File: src/rtl/soundweb_pkg.sv
// Soundweb London wire constants and framing state, shared by the encoder and decoder.
package soundweb_pkg;
  localparam logic [7:0] STX        = 8'h02;
  localparam logic [7:0] ETX        = 8'h03;
  localparam logic [7:0] ACK        = 8'h06;
  localparam logic [7:0] NAK        = 8'h15;
  localparam logic [7:0] ESC        = 8'h1B;
  localparam logic [7:0] ESC_OFFSET = 8'h80;
  localparam int         BODY_LEN   = 14;
  localparam int         FIELD_N    = 13;

  typedef enum logic [1:0] {IDLE, BODY, ESC_WAIT, DISCARD} sw_state_e;

  // Bytes that must never appear raw inside a frame body.
  function automatic logic is_special(input logic [7:0] b);
    return (b == STX) || (b == ETX) || (b == ACK) || (b == NAK) || (b == ESC);
  endfunction
endpackage

File: src/rtl/soundweb_decoder_if.sv
// Receive byte stream into the decoder: one byte per cycle, no backpressure.
interface soundweb_decoder_if;
  logic [7:0] rx_data;
  logic       rx_valid;

  modport master (output rx_data, rx_valid);
  modport slave  (input  rx_data, rx_valid);
endinterface

File: src/rtl/soundweb_unstuff.sv
// Byte classifier / unescaper: turns a wire byte into a body byte or a control strobe.
module soundweb_unstuff
  import soundweb_pkg::*;
(
  input  logic       rx_valid,
  input  logic [7:0] rx_data,
  input  logic       esc_wait,
  output logic [7:0] body_byte,
  output logic       body_vld,
  output logic       stx,
  output logic       etx,
  output logic       esc,
  output logic       ack,
  output logic       nak,
  output logic       bad_esc
);
  always_comb begin
    body_byte = rx_data;
    body_vld  = 1'b0;
    stx       = 1'b0;
    etx       = 1'b0;
    esc       = 1'b0;
    ack       = 1'b0;
    nak       = 1'b0;
    bad_esc   = 1'b0;
    if (rx_valid) begin
      if (rx_data == STX) begin
        stx = 1'b1;
      end else if (esc_wait) begin
        // Only the five escaped codes are legal after ESC; anything else (ETX included) is an error.
        if (is_special(rx_data - ESC_OFFSET)) begin
          body_vld  = 1'b1;
          body_byte = rx_data - ESC_OFFSET;
        end else begin
          bad_esc = 1'b1;
        end
      end else begin
        etx      = (rx_data == ETX);
        esc      = (rx_data == ESC);
        ack      = (rx_data == ACK);
        nak      = (rx_data == NAK);
        body_vld = !(etx || esc);
      end
    end
  end
endmodule

File: src/rtl/soundweb_decoder.sv
// Soundweb London frame decoder: deframes, unescapes, checks XOR and latches good frames.
module soundweb_decoder
  import soundweb_pkg::*;
#(
  parameter int TIMEOUT_CYCLES = 50000,
  parameter int TIMEOUT_W      = 16
) (
  input  logic               clk,
  input  logic               reset_n,
  soundweb_decoder_if.slave  rx,
  output logic [7:0]         command,
  output logic [7:0]         address_0,
  output logic [7:0]         address_1,
  output logic [7:0]         address_2,
  output logic [7:0]         address_3,
  output logic [7:0]         address_4,
  output logic [7:0]         address_5,
  output logic [7:0]         sv_0,
  output logic [7:0]         sv_1,
  output logic [7:0]         data_0,
  output logic [7:0]         data_1,
  output logic [7:0]         data_2,
  output logic [7:0]         data_3,
  output logic               msg_valid,
  output logic               ack_seen,
  output logic               nak_seen,
  output logic               err_checksum,
  output logic               err_length,
  output logic               err_framing
);
  localparam logic [TIMEOUT_W-1:0] GAP_LAST = TIMEOUT_W'(TIMEOUT_CYCLES - 1);

  sw_state_e                    state_q, state_d;
  logic [3:0]                   cnt_q, cnt_d;
  logic [7:0]                   xor_q, xor_d;
  logic [TIMEOUT_W-1:0]         gap_q, gap_d;
  logic [BODY_LEN-1:0][7:0]     shadow_q;
  logic [FIELD_N-1:0][7:0]      field_q;
  logic                         store, load;
  logic msg_d, ack_d, nak_d, cks_d, len_d, frm_d;

  logic [7:0] u_byte;
  logic       u_vld, u_stx, u_etx, u_esc, u_ack, u_nak, u_bad;

  soundweb_unstuff u_unstuff (
    .rx_valid (rx.rx_valid),
    .rx_data  (rx.rx_data),
    .esc_wait (state_q == ESC_WAIT),
    .body_byte(u_byte),
    .body_vld (u_vld),
    .stx      (u_stx),
    .etx      (u_etx),
    .esc      (u_esc),
    .ack      (u_ack),
    .nak      (u_nak),
    .bad_esc  (u_bad)
  );

  always_comb begin
    state_d = state_q;
    cnt_d   = cnt_q;
    xor_d   = xor_q;
    gap_d   = gap_q;
    store   = 1'b0;
    load    = 1'b0;
    msg_d   = 1'b0;
    ack_d   = 1'b0;
    nak_d   = 1'b0;
    cks_d   = 1'b0;
    len_d   = 1'b0;
    frm_d   = 1'b0;
    if (state_q == IDLE) begin
      gap_d = '0;
      if (u_stx) begin
        state_d = BODY;
        cnt_d   = '0;
        xor_d   = '0;
      end else begin
        ack_d = u_ack;
        nak_d = u_nak;
      end
    end else if (!rx.rx_valid) begin
      gap_d = gap_q + 1'b1;
      if (gap_q == GAP_LAST) begin
        frm_d   = (state_q != DISCARD);
        state_d = IDLE;
        gap_d   = '0;
      end
    end else begin
      gap_d = '0;
      if (u_stx) begin
        frm_d   = (state_q != DISCARD);
        state_d = BODY;
        cnt_d   = '0;
        xor_d   = '0;
      end else if (state_q == DISCARD) begin
        if (u_etx) state_d = IDLE;
      end else if (u_bad) begin
        frm_d   = 1'b1;
        state_d = IDLE;
      end else if (u_esc) begin
        state_d = ESC_WAIT;
      end else if (u_etx) begin
        state_d = IDLE;
        if (cnt_q != 4'(BODY_LEN)) len_d = 1'b1;
        else if (xor_q != 8'h00)   cks_d = 1'b1;
        else begin
          msg_d = 1'b1;
          load  = 1'b1;
        end
      end else if (u_vld) begin
        if (cnt_q == 4'(BODY_LEN)) begin
          len_d   = 1'b1;
          state_d = DISCARD;
        end else begin
          store   = 1'b1;
          cnt_d   = cnt_q + 4'd1;
          xor_d   = xor_q ^ u_byte;
          state_d = BODY;
        end
      end
    end
  end

  always_ff @(posedge clk or negedge reset_n) begin
    if (!reset_n) begin
      state_q      <= IDLE;
      cnt_q        <= '0;
      xor_q        <= '0;
      gap_q        <= '0;
      shadow_q     <= '0;
      field_q      <= '0;
      msg_valid    <= 1'b0;
      ack_seen     <= 1'b0;
      nak_seen     <= 1'b0;
      err_checksum <= 1'b0;
      err_length   <= 1'b0;
      err_framing  <= 1'b0;
    end else begin
      state_q      <= state_d;
      cnt_q        <= cnt_d;
      xor_q        <= xor_d;
      gap_q        <= gap_d;
      if (store) shadow_q[cnt_q] <= u_byte;
      if (load)  field_q <= shadow_q[FIELD_N-1:0];
      msg_valid    <= msg_d;
      ack_seen     <= ack_d;
      nak_seen     <= nak_d;
      err_checksum <= cks_d;
      err_length   <= len_d;
      err_framing  <= frm_d;
    end
  end

  assign command   = field_q[0];
  assign address_0 = field_q[1];
  assign address_1 = field_q[2];
  assign address_2 = field_q[3];
  assign address_3 = field_q[4];
  assign address_4 = field_q[5];
  assign address_5 = field_q[6];
  assign sv_0      = field_q[7];
  assign sv_1      = field_q[8];
  assign data_0    = field_q[9];
  assign data_1    = field_q[10];
  assign data_2    = field_q[11];
  assign data_3    = field_q[12];
endmodule
File: src/flat_wrapper.sv
// flat-port wrapper written by rule: the top's interface ports become plain ports
module soundweb_decoder_flat import soundweb_pkg::*;
#(
  parameter int TIMEOUT_CYCLES = 50000,
  parameter int TIMEOUT_W      = 16
)
  (clk, reset_n, command, address_0, address_1, address_2, address_3, address_4, address_5, sv_0, sv_1, data_0, data_1, data_2, data_3, msg_valid, ack_seen, nak_seen, err_checksum, err_length, err_framing, rx_rx_data, rx_rx_valid);
  soundweb_decoder_if rx_i ();
  input  logic clk;
  input  logic reset_n;
  output logic [7:0] command;
  output logic [7:0] address_0;
  output logic [7:0] address_1;
  output logic [7:0] address_2;
  output logic [7:0] address_3;
  output logic [7:0] address_4;
  output logic [7:0] address_5;
  output logic [7:0] sv_0;
  output logic [7:0] sv_1;
  output logic [7:0] data_0;
  output logic [7:0] data_1;
  output logic [7:0] data_2;
  output logic [7:0] data_3;
  output logic msg_valid;
  output logic ack_seen;
  output logic nak_seen;
  output logic err_checksum;
  output logic err_length;
  output logic err_framing;
  input wire logic [$bits(rx_i.rx_data)-1:0] rx_rx_data;
  input wire logic [$bits(rx_i.rx_valid)-1:0] rx_rx_valid;
  assign rx_i.rx_data = rx_rx_data;
  assign rx_i.rx_valid = rx_rx_valid;
  soundweb_decoder #(.TIMEOUT_CYCLES(TIMEOUT_CYCLES), .TIMEOUT_W(TIMEOUT_W)) u_core (.clk(clk), .reset_n(reset_n), .rx(rx_i), .command(command), .address_0(address_0), .address_1(address_1), .address_2(address_2), .address_3(address_3), .address_4(address_4), .address_5(address_5), .sv_0(sv_0), .sv_1(sv_1), .data_0(data_0), .data_1(data_1), .data_2(data_2), .data_3(data_3), .msg_valid(msg_valid), .ack_seen(ack_seen), .nak_seen(nak_seen), .err_checksum(err_checksum), .err_length(err_length), .err_framing(err_framing));
endmodule
File: config.mk
export PLATFORM = ihp-sg13g2
export DESIGN_NAME = soundweb_decoder_flat
export DESIGN_NICKNAME = d
export VERILOG_FILES = /design/src/rtl/soundweb_pkg.sv /design/src/rtl/soundweb_decoder_if.sv /design/src/rtl/soundweb_unstuff.sv /design/src/rtl/soundweb_decoder.sv /design/src/flat_wrapper.sv
export SDC_FILE = /design/constraint.sdc
export NUM_CORES = 1
export LEC_CHECK = 0
export BUFFER_PORTS_ARGS = -buffer_cell sg13g2_buf_2
export CAP_MARGIN = 20
export CELL_PAD_IN_SITES_DETAIL_PLACEMENT = 0
export CELL_PAD_IN_SITES_GLOBAL_PLACEMENT = 1
export CORE_ASPECT_RATIO = 2
export CORE_MARGIN = 20
export CORE_UTILIZATION = 53
export DETAILED_ROUTE_END_ITERATION = 8
export PLACE_DENSITY = 0.91
export SLEW_MARGIN = 25
export SYNTH_ARGS = -nofsm -noshare
export SYNTH_HDL_FRONTEND = slang
export SYNTH_SLANG_ARGS = --single-unit
File: constraint.sdc
create_clock -name clk -period 3.3 [get_ports clk]
set_input_delay 0.33 -clock clk [delete_from_list [all_inputs] [get_ports clk]]
set_output_delay 0.33 -clock clk [all_outputs]
set_load 0.005 [all_outputs]
* Yosys cells after proc, flatten, opt, wreduce, memory -nomap -nowiden
Cells that the tools add are included. Widths: inputs -> output; s select.
Word-level totals: bits in registers 252, input port bits 11, output and inout bits 110, word-level logic and storage cells 192
Operators by class: add/sub/neg operators 3, magnitude comparators 2, equality and inequality tests 24, multiplexer cells 111, bitwise logic cells 1, reductions and logical operators 14
Operator list (count):
- $mux 8 | 15
- $bwmux 112 | 1
- $mux 1 | 69
- $mux 16 | 3
- $mux 4 | 10
- $demux 8 s4 | 1
- $eq 8x2->1 const B | 4
- $eq 8x5->1 const B | 4
- $mux 2 | 12
- $add 16x1->16 const B | 1
- $eq 16x16->1 const B | 1
- $eq 8x3->1 const B | 2
- $ne 2x1->1 const B | 6
- $reduce_and 8->1 | 1
- $reduce_bool 8->1 | 1
- $sub 8x8->8 const B | 1
- $xor 8x8->8 | 1
- $ne 6x1->1 const B | 1
- $logic_or 1x1->1 | 5
- $lt 4x5->1 const B | 1
- $add 4x1->4 const B | 1
- $eq 2x2->1 const B | 2
- $eq 4x4->1 const B | 1
- $ge 4x1->1 const B | 1
- 9 further kinds | 10

* Longest topological paths before layout
Gate-level depths: netlist of the first run.
depth after elaboration 20, depth in mapped cells 10, mapped depth without buffers 6

* Cells and area by module
A second synthesis of the first run with hierarchy kept.
Second synthesis, totals: cell total of the unflattened synthesis 742, area, all modules 18633.7 um^2
Modules (own cells, without submodules):
- soundweb_decoder | instances 1, cells each 694, area an instance 18169.3 um^2, sequential area each 11953.3 um^2
- soundweb_unstuff | instances 1, cells each 48, area an instance 464.4 um^2, sequential area each 0.0 um^2

* Worst setup path before layout of the first run
OpenSTA, ideal clock, no wires.
kind input to register, start point input rx_rx_data[1], end point register u_core.shadow_q[24] in the netlist's numbering, library setup time 0.122 ns, arrival 1.450 ns, required time 3.178 ns, setup slack 1.727 ns, stages 9, path buffers 3, cells stage by stage buf_4 -> nand2b_1 -> nor3_2 -> a221oi_1 -> buf_4 -> nor4_2 -> and2_1 -> buf_8 -> mux2_1
On the way: word-level cells in the longest chain between the ends 18, elaborated cells between the ends (all ways) 44, those cells by class 1 x add/sub; 8 x eq/ne; 29 x mux; 6 x reduce/logical
Ends and longest elaborated chain:
- start: declaration | line flat_wrapper.sv:30 | input wire logic [$bits(rx_i.rx_data)-1:0] rx_rx_data;
- $sub 8x8->8 | line soundweb_unstuff.sv:31 | if (is_special(rx_data - ESC_OFFSET)) begin
- $eq 8x2->1 | line soundweb_pkg.sv:16 | return (b == STX) || (b == ETX) || (b == ACK) || (b == NAK) || (b == ESC);
- $logic_or 1x1->1 (4 in series) | line soundweb_pkg.sv:16
- $mux 1 | line soundweb_unstuff.sv:31
- $mux 1 | line soundweb_unstuff.sv:29 | end else if (esc_wait) begin
- $mux 1 | line soundweb_unstuff.sv:27 | if (rx_data == STX) begin
- $mux 1 | line soundweb_unstuff.sv:26 | if (rx_valid) begin
- $mux 1 | line soundweb_decoder.sv:111 | end else if (u_vld) begin
- $mux 1 | line soundweb_decoder.sv:103 | end else if (u_etx) begin
- $mux 1 | line soundweb_decoder.sv:101 | end else if (u_esc) begin
- $mux 1 | line soundweb_decoder.sv:98 | end else if (u_bad) begin
- $mux 1 | line soundweb_decoder.sv:96 | end else if (state_q == DISCARD) begin
- $mux 1 | line soundweb_decoder.sv:91 | if (u_stx) begin
- $mux 1 | line soundweb_decoder.sv:82 | end else if (!rx.rx_valid) begin
- $mux 1 | line soundweb_decoder.sv:72 | if (state_q == IDLE) begin
- end signal: indexed assignment | line soundweb_decoder.sv:144 | if (store) shadow_q[cnt_q] <= u_byte;
- end: declaration | line soundweb_decoder.sv:37 | logic [BODY_LEN-1:0][7:0] shadow_q;
Several ways; a longest one is shown, not always the timed one. A chain may end at the register's enable or synchronous reset.

* Final worst setup path of the first run
start point input rx_rx_data[4], end point register u_core.field_q (netlist bit u_core.data_3[6])
On the way: word-level cells in the longest chain between the ends 15, elaborated cells between the ends (all ways) 32, those cells by class 1 x add/sub; 8 x eq/ne; 19 x mux; 4 x reduce/logical
Ends and longest elaborated chain:
- $sub 8x8->8 | line soundweb_unstuff.sv:31
- $eq 8x2->1 | line soundweb_pkg.sv:16
- $logic_or 1x1->1 (4 in series) | line soundweb_pkg.sv:16
- $mux 1 | line soundweb_unstuff.sv:31
- $mux 1 | line soundweb_unstuff.sv:29
- $mux 1 | line soundweb_unstuff.sv:27
- $mux 1 | line soundweb_unstuff.sv:26
- $mux 1 | line soundweb_decoder.sv:98
- $mux 1 | line soundweb_decoder.sv:96
- $mux 1 (*) | line soundweb_decoder.sv:91
- $mux 1 (*) | line soundweb_decoder.sv:82
- $mux 1 (*) | line soundweb_decoder.sv:72
- end signal: assignment | line soundweb_decoder.sv:145 | if (load) field_q <= shadow_q[FIELD_N-1:0];
- end: declaration | line soundweb_decoder.sv:38 | logic [FIELD_N-1:0][7:0] field_q;
Every way passes the cells marked *; elsewhere a longest branch is shown, timed or not.

==> flow_summary.json, run 1 <==
{
  "grt_pass1_vias": 6122,
  "worst_slew_pin_slew_ps": 592,
  "layout_setup_ws_ps": 1090,
  "wirelength_um": 31700,
  "slew_viol_final": 0,
  "stdcell_count": 892,
  "grtUsageTotal_pct": 8.08,
  "dp.cells": 850,
  "ys_types": 34,
  "hold_viol_final": 0,
  "largest_registers": "u_core.shadow_q: 104 flops, u_core.gap_q: 16 flops",
  "synth.net_count": 712,
  "dp_slack_ps": 784,
  "wire_per_inst_um": 35.5,
  "drt_pass1_iterations": 4,
  "rr_worst_depth": 9,
  "holdPathEnd": "u_core.ack_seen$_DFF_PN0_",
  "outcome": "finished clean",
  "post-cts-setup-buffers": 0,
  "max_freq_mhz": 453,
  "p_clk_share_pct": 34.6,
  "syn_inst": 701,
  "metal3_usage_pct": 11.6,
  "power.net_switching_mw": 1.05,
  "hpwl_um": 23600,
  "swShare_pct": 14.9,
  "critPathLaunch": "rx_rx_data[4]",
  "cts_root_buffer": "buf_8",
  "largest_reg_flops": 104,
  "worstHoldPathType": "in2reg",
  "ios": 121,
  "synth_top_area_cell": "dfrbpq_1",
  "internal_power_mw": 5.99,
  "rows": 69,
  "hold_start": "rx_rx_data[0]",
  "arrival_ps": 2370,
  "skew_ps": 9.28,
  "numCtsBuffers": 40,
  "top_register": "u_core.shadow_q",
  "vias_per_cell": 6.60,
  "top_usage_layer": "Metal2",
  "well_tap_count": 0,
  "path_clk_slew_ps": 20,
  "grt_overflow": 0,
  "cts_buffer_depth": 3,
  "antenna_left": 0,
  "drv_fanout": 0,
  "maxSlewHeadroom_pct": 76.4,
  "vias": 5887,
  "netlist_area_sq_mm": 0.0184,
  "die_w_um": 172,
  "p_leak_nw": 990,
  "ys_seq_area_share_pct": 64.8,
  "area_growth_pct": 13.9,
  "rsz0062_at_grt": "no",
  "core_sq_mm": 0.0343,
  "diodes": 0,
  "start_util_pct": 53.8,
  "r2r_slack_ps": 1170,
  "cts_sinks": 244,
  "postSynthAreaPerCell_sq_um": 26.3,
  "peakVddDrop_mv": 2.16,
  "synthFlopType": "dfrbpq_1",
  "setup-tns-final_ps": 0,
  "die-area_sq_mm": 0.0522,
  "synth_seq_cells": 244,
  "clk_latency_ps": 290,
  "cts_tree": "done",
  "critical_path_class": "in2reg",
  "period_minus_slack_ps": 2210,
  "grt_max_degree": 9,
  "power_frac_seq_pct": 61.6,
  "end_kind": "flop",
  "drcViolationCount": 0,
  "cp.required_ps": 3460,
  "rr_startpoint": "u_core.state_q[0]$_DFFE_PN0P_",
  "whs_path_depth": 2,
  "dr.first_iter.drc_count": 308,
  "comb_power_share_pct": 3.8,
  "setup_violations": 0,
  "r2r-end": "u_core.data_3[6]$_DFFE_PN0P_",
  "grt_pass1_wl_um": 46700,
  "metal2_usage_pct": 21.6,
  "max_cap_viol_count": 0,
  "htree_levels": 3,
  "start_kind": "input pin",
  "final_util_pct": 61.3,
  "cts_hold_buf": 0,
  "antenna_found_initial": 0,
  "critPathMaxFanout": 8,
  "die_h_um": 304,
  "yosys_warnings": 1,
  "yosysTopAreaCellShare_pct": 64.8,
  "nets": 903,
  "place.gp.congestion": 0.509,
  "power.density_mw_per_mm2": 335,
  "cts_resized": 0,
  "io_buffers": 120,
  "use_metal4_pct": 0.0763,
  "finalCritPeriodShare_pct": 66.9,
  "drive_gt1_share_pct": 19.4,
  "ys_top_cells_by_area": "dfrbpq_1 65%, mux2_1 20%, buf_8 1.9%"
}
## Yosys cell counts (2+ instances only)
master and n:
dfrbpq_1 244, mux2_1 208, nor2_1 40, nand2_1 20
buf_4 18, buf_1 15, buf_8 15, nor4_1 15
xnor2_1 15, nand3_1 13, inv_1 12, o21ai_1 9
xor2_1 8, a21oi_1 7, and2_1 7, nor3_1 7
buf_2 6, nand4_1 6, nand2b_1 5, a21o_1 4
nand3b_1 3, nor2b_1 3, nor3_2 3, or2_1 3
and4_1 2, nand2b_2 2, nor4_2 2, or3_1 2
or4_1 2
## cell usage in the layout (no fill, tap or decap), types with 9 or more instances in the layout
cell / Yosys / layout
dfrbpq_1: 244 / 244
mux2_1: 208 / 208
buf_2: 6 / 121
buf_1: 15 / 81
nor2_1: 40 / 40
buf_16: 1 / 32
nand2_1: 20 / 20
nor4_1: 15 / 15
xnor2_1: 15 / 15
nand3_1: 13 / 13
inv_1: 12 / 12
o21ai_1: 9 / 9
buf_8: 15 / 9
## worst max path at each step
stage / cells past startpoint / slack (ps) / to
6_report: 11 / 1090 / u_core.data_3[6]$_DFFE_PN0P_
5_1_grt: 11 / 940 / u_core.address_2[2]$_DFFE_PN0P_
4_1_cts: 11 / 1100 / u_core.data_3[6]$_DFFE_PN0P_
3_5_place_dp: 11 / 780 / u_core.address_2[3]$_DFFE_PN0P_
3_3_place_gp: 11 / 820 / u_core.data_1[6]$_DFFE_PN0P_
2_1_floorplan: 9 / 1730 / u_core.shadow_q[24]$_DFFE_PN0P_
## per-stage QoR
step / power, mW / hold WS, ps / instance area (sq um)
2_1_floorplan: 4.53 / 270 / 18400
3_3_place_gp: 4.63 / 290 / 19300
3_5_place_dp: 4.64 / 300 / 19300
4_1_cts: 7.06 / 257 / 21000
5_1_grt: 7.19 / 261 / 21000
6_report: 7.04 / 284 / 21000
## power by group through the flow
stage	logic (mW)	registers [mW]	clock network [mW]
after detailed placement	0.268	4.37	0
after floorplan	0.199	4.33	0
final	0.270	4.34	2.44
after global routing	0.295	4.35	2.55
after global placement	0.261	4.37	0
after CTS	0.270	4.34	2.45
## routing by layer
layer   share of wire (%)  wire length, um
Metal2                 56            17700
Metal3                 41            13100
Metal4                2.9              909
Metal5              0.057               18
## logic make-up (layout without fill, tap and decap cells)
kind of cell    count (synthesis)  count (layout)  synth area share [%]
flops                         244             244                  64.8
mux                           208             208                  20.5
simple gates                  137             137                  6.91
buf+inv                        67             258                  4.82
xor+xnor                       23              23                  1.81
compound gates                 22              22                  1.20
## final cells by class
type	instances	area, sq um
fillers	1574	13300
multi-input cells	390	5600
flip-flops and latches	244	12000
clock buffers	41	1660
clock inverters	1	10.9
repair buffers	204	1710
inverters	12	65.3
## worst max-delay path, stage by stage
cell	delay (ps)
buf_2	70
buf_1	180
nor2b_1	130
nand2_1	170
nor3_2	160
nand3_1	200
nor2_2	240
buf_2	200
buf_1	230
buf_1	250
mux2_1	200
(Power assumes the default switching activity.)
==> run 2, diff against run 1 <==
--- a/config.mk
+++ b/config.mk
@@ -5,15 +5,16 @@
 export SDC_FILE = /design/constraint.sdc
 export NUM_CORES = 1
 export LEC_CHECK = 0
+export ABC_AREA = 1
 export BUFFER_PORTS_ARGS = -buffer_cell sg13g2_buf_2
 export CAP_MARGIN = 20
 export CELL_PAD_IN_SITES_DETAIL_PLACEMENT = 0
 export CELL_PAD_IN_SITES_GLOBAL_PLACEMENT = 1
 export CORE_ASPECT_RATIO = 2
 export CORE_MARGIN = 20
-export CORE_UTILIZATION = 53
+export CORE_UTILIZATION = 43
 export DETAILED_ROUTE_END_ITERATION = 8
-export PLACE_DENSITY = 0.91
+export PLACE_DENSITY = 0.81
 export SLEW_MARGIN = 25
 export SYNTH_ARGS = -nofsm -noshare
 export SYNTH_HDL_FRONTEND = slang
==> constraint.sdc (replaced) <==
create_clock -name clk -period 1.8 [get_ports clk]
set_input_delay 0.18 -clock clk [delete_from_list [all_inputs] [get_ports clk]]
set_output_delay 0.18 -clock clk [all_outputs]
set_load 0.005 [all_outputs]
==> run 2 against run 1 <==
Utilization decreased by 9.1 points. Cell count increased by 33%. Synthesized cell count increased by 36%. Largest cell class unchanged. Largest power group unchanged.
==> flow_summary.json, run 2 <==
{
  "outcome": "finished clean",
  "post-cts-setup-buffers": 0,
  "synth_seq_cells": 244,
  "dp_slack_ps": 73.7,
  "finalCritPeriodShare_pct": 91.9,
  "cts_root_buffer": "buf_16",
  "rr_startpoint": "u_core.cnt_q[0]$_DFFE_PN0P_",
  "hpwl_um": 27500,
  "postSynthAreaPerCell_sq_um": 20.0,
  "drt_pass1_iterations": 4,
  "grt_pass1_wl_um": 54400,
  "slew_viol_final": 0,
  "arrival_ps": 1780,
  "final_cell_mix": "260 x nand2_1, 244 x dfrbpq_1, 140 x buf_2",
  "die_w_um": 189,
  "cts_resized": 0,
  "start_util_pct": 44.1,
  "worst_slew_pin_slew_ps": 418,
  "hold_viol_final": 0,
  "grt_max_degree": 9,
  "period_minus_slack_ps": 1650,
  "whs_path_depth": 3,
  "layout_setup_ws_ps": 146,
  "ios": 121,
  "largest_reg_flops": 104,
  "grt_overflow": 0,
  "crit_path_top_delay_cell": "nor2b_1",
  "drcViolationCount": 0,
  "grt_pass1_vias": 7496,
  "maxSlewHeadroom_pct": 83.3,
  "ys_seq_area_share_pct": 62.8,
  "antenna_found_initial": 0,
  "die_h_um": 337,
  "worstHoldPathType": "in2reg",
  "r2r-end": "u_core.address_3[3]$_DFFE_PN0P_",
  "drv_fanout": 0,
  "p_leak_nw": 1430,
  "core_sq_mm": 0.0432,
  "peakVddDrop_mv": 59.2,
  "nets": 1200,
  "setup_violations": 0,
  "max_cap_viol_count": 0,
  "critical_path_buf_inv_count": 3,
  "synthFlopType": "dfrbpq_1",
  "wirelength_um": 35700,
  "start_kind": "flop",
  "cts_sinks": 244,
  "cts_buffer_depth": 3,
  "grtUsageTotal_pct": 7.48,
  "cp_top_family": "simple AND/OR/NAND/NOR gates",
  "synth_commonest_cells": "260 x nand2_1, 244 x dfrbpq_1, 118 x nand3_1, 104 x mux2_1, 38 x nor2_1",
  "cpPeakStageDelay_ps": 230,
  "crit_chain": "inv_1, nand2_1, nor2_1, nor2b_1, nand2_1, nor2b_1, buf_2, buf_2, mux2_1",
  "syn_inst": 953,
  "die-area_sq_mm": 0.0637,
  "critPathLaunch": "u_core.cnt_q[0]$_DFFE_PN0P_",
  "area_growth_pct": 18.3,
  "critical_path_class": "reg2reg",
  "clk_latency_ps": 250,
  "cts_hold_buf": 0,
  "top_register": "u_core.shadow_q",
  "synth_most_common_cell": "nand2_1",
  "largest_registers": "u_core.shadow_q: 104 flops, u_core.gap_q: 16 flops",
  "well_tap_count": 0,
  "yosysTopAreaCellShare_pct": 62.8,
  "power.density_mw_per_mm2": 662,
  "numCtsBuffers": 40,
  "yosys_warnings": 1,
  "path_clk_slew_ps": 20,
  "end_kind": "flop",
  "crit_end": "u_core.address_3[3]$_DFFE_PN0P_",
  "rows": 77,
  "wire_per_inst_um": 30.0,
  "cp.required_ps": 1930,
  "place.gp.congestion": 0.494,
  "dr.first_iter.drc_count": 326,
  "htree_levels": 3,
  "rsz0062_at_grt": "no",
  "synth.net_count": 964,
  "diodes": 0,
  "ys_top_cells_by_area": "dfrbpq_1 63%, nand2_1 9.9%, mux2_1 9.9%",
  "vias": 7272,
  "crit_cells": 9,
  "antenna_left": 0,
  "synth_top_area_cell": "dfrbpq_1",
  "skew_ps": 3.83,
  "io_buffers": 120,
  "rr_worst_depth": 9,
  "ys_types": 29,
  "critPathMaxFanout": 7,
  "vias_per_cell": 6.12,
  "max_freq_mhz": 605,
  "setup-tns-final_ps": 0,
  "drive_gt1_share_pct": 19.1,
  "cts_tree": "done",
  "mostFrequentLayoutCell": "nand2_1",
  "p_total_mw": 14.9,
  "netlist_area_sq_mm": 0.0190,
  "r2r_slack_ps": 150
}
run 2: cell count changes after synthesis, moves of 6 or more:
cell / before / now
nand2_2: 0 / 15
xnor2_1: 15 / 1
nor4_1: 15 / 4
buf_8: 15 / 9
o21ai_1: 9 / 15
nand3_1: 13 / 118
buf_1: 15 / 24
nand2_1: 20 / 260
nor3_1: 7 / 18
inv_1: 12 / 32
and2_1: 7 / 1
mux2_1: 208 / 104
run 2: worst min-delay path by stage:
stage                              start                        end  slack, ps
2_1_floorplan  u_core.gap_q[0]$_DFF_PN0_  u_core.gap_q[0]$_DFF_PN0_        260
3_3_place_gp   u_core.gap_q[0]$_DFF_PN0_  u_core.gap_q[0]$_DFF_PN0_        270
3_5_place_dp   u_core.gap_q[0]$_DFF_PN0_  u_core.gap_q[0]$_DFF_PN0_        280
4_1_cts                      rx_rx_valid  u_core.nak_seen$_DFF_PN0_        110
5_1_grt                      rx_rx_valid  u_core.nak_seen$_DFF_PN0_        130
6_report                     rx_rx_valid  u_core.nak_seen$_DFF_PN0_        140
run 2: cell families after synthesis:
family,after synthesis,synth area share (%)
and+or+nand+nor,481,20.7
AOI/OAI and AO/OA,21,1.04
buffers and inverters,94,4.84
DFF,244,62.8
xor gates and xnor gates,9,0.687
muxes,104,9.92
run 2: area by class of cell:
type / instances / area [sq um]
fillers: 2392 / 20700
flip-flops and latches: 244 / 12000
multi-input cells: 615 / 6150
repair buffers: 253 / 2340
clock buffers: 41 / 1860
inverters: 35 / 196
clock inverters: 1 / 10.9
run 2: report_power, final:
group	internal (mW)	switching (mW)
Combinational	0.434	0.778
Sequential	8.46	0.353
Clock	3.32	1.57
Total	12.2	2.70
run 2: worst register-to-register path, stage delays in order (launching register included):
cell	delay [ps]
dfrbpq_1	210
inv_1	60
nand2_1	90
nor2_1	110
nor2b_1	190
nand2_1	100
nor2b_1	230
buf_2	210
buf_2	160
mux2_1	180
run 2: metal layers:
layer	wire [um]	up-vias	GRT usage [%]
Metal5	0	-	0
Metal4	1180	0	0.126
Metal3	14000	155	10.4
Metal2	20500	3303	20.7
Metal1	-	3814	-
run 2: metrics by stage:
| stage | cells | hold WS (ps) | util [%] | instance area, sq um |
|---|---|---|---|---|
| after floorplan | 953 | 258 | - | 19000 |
| after global placement | 1147 | 269 | 47.8 | 20600 |
| after detailed placement | 1147 | 279 | 47.8 | 20600 |
| after CTS | 1189 | 112 | 52.2 | 22500 |
| after global routing | 1189 | 125 | 52.2 | 22500 |
| final | 1189 | 135 | 52.2 | 22500 |
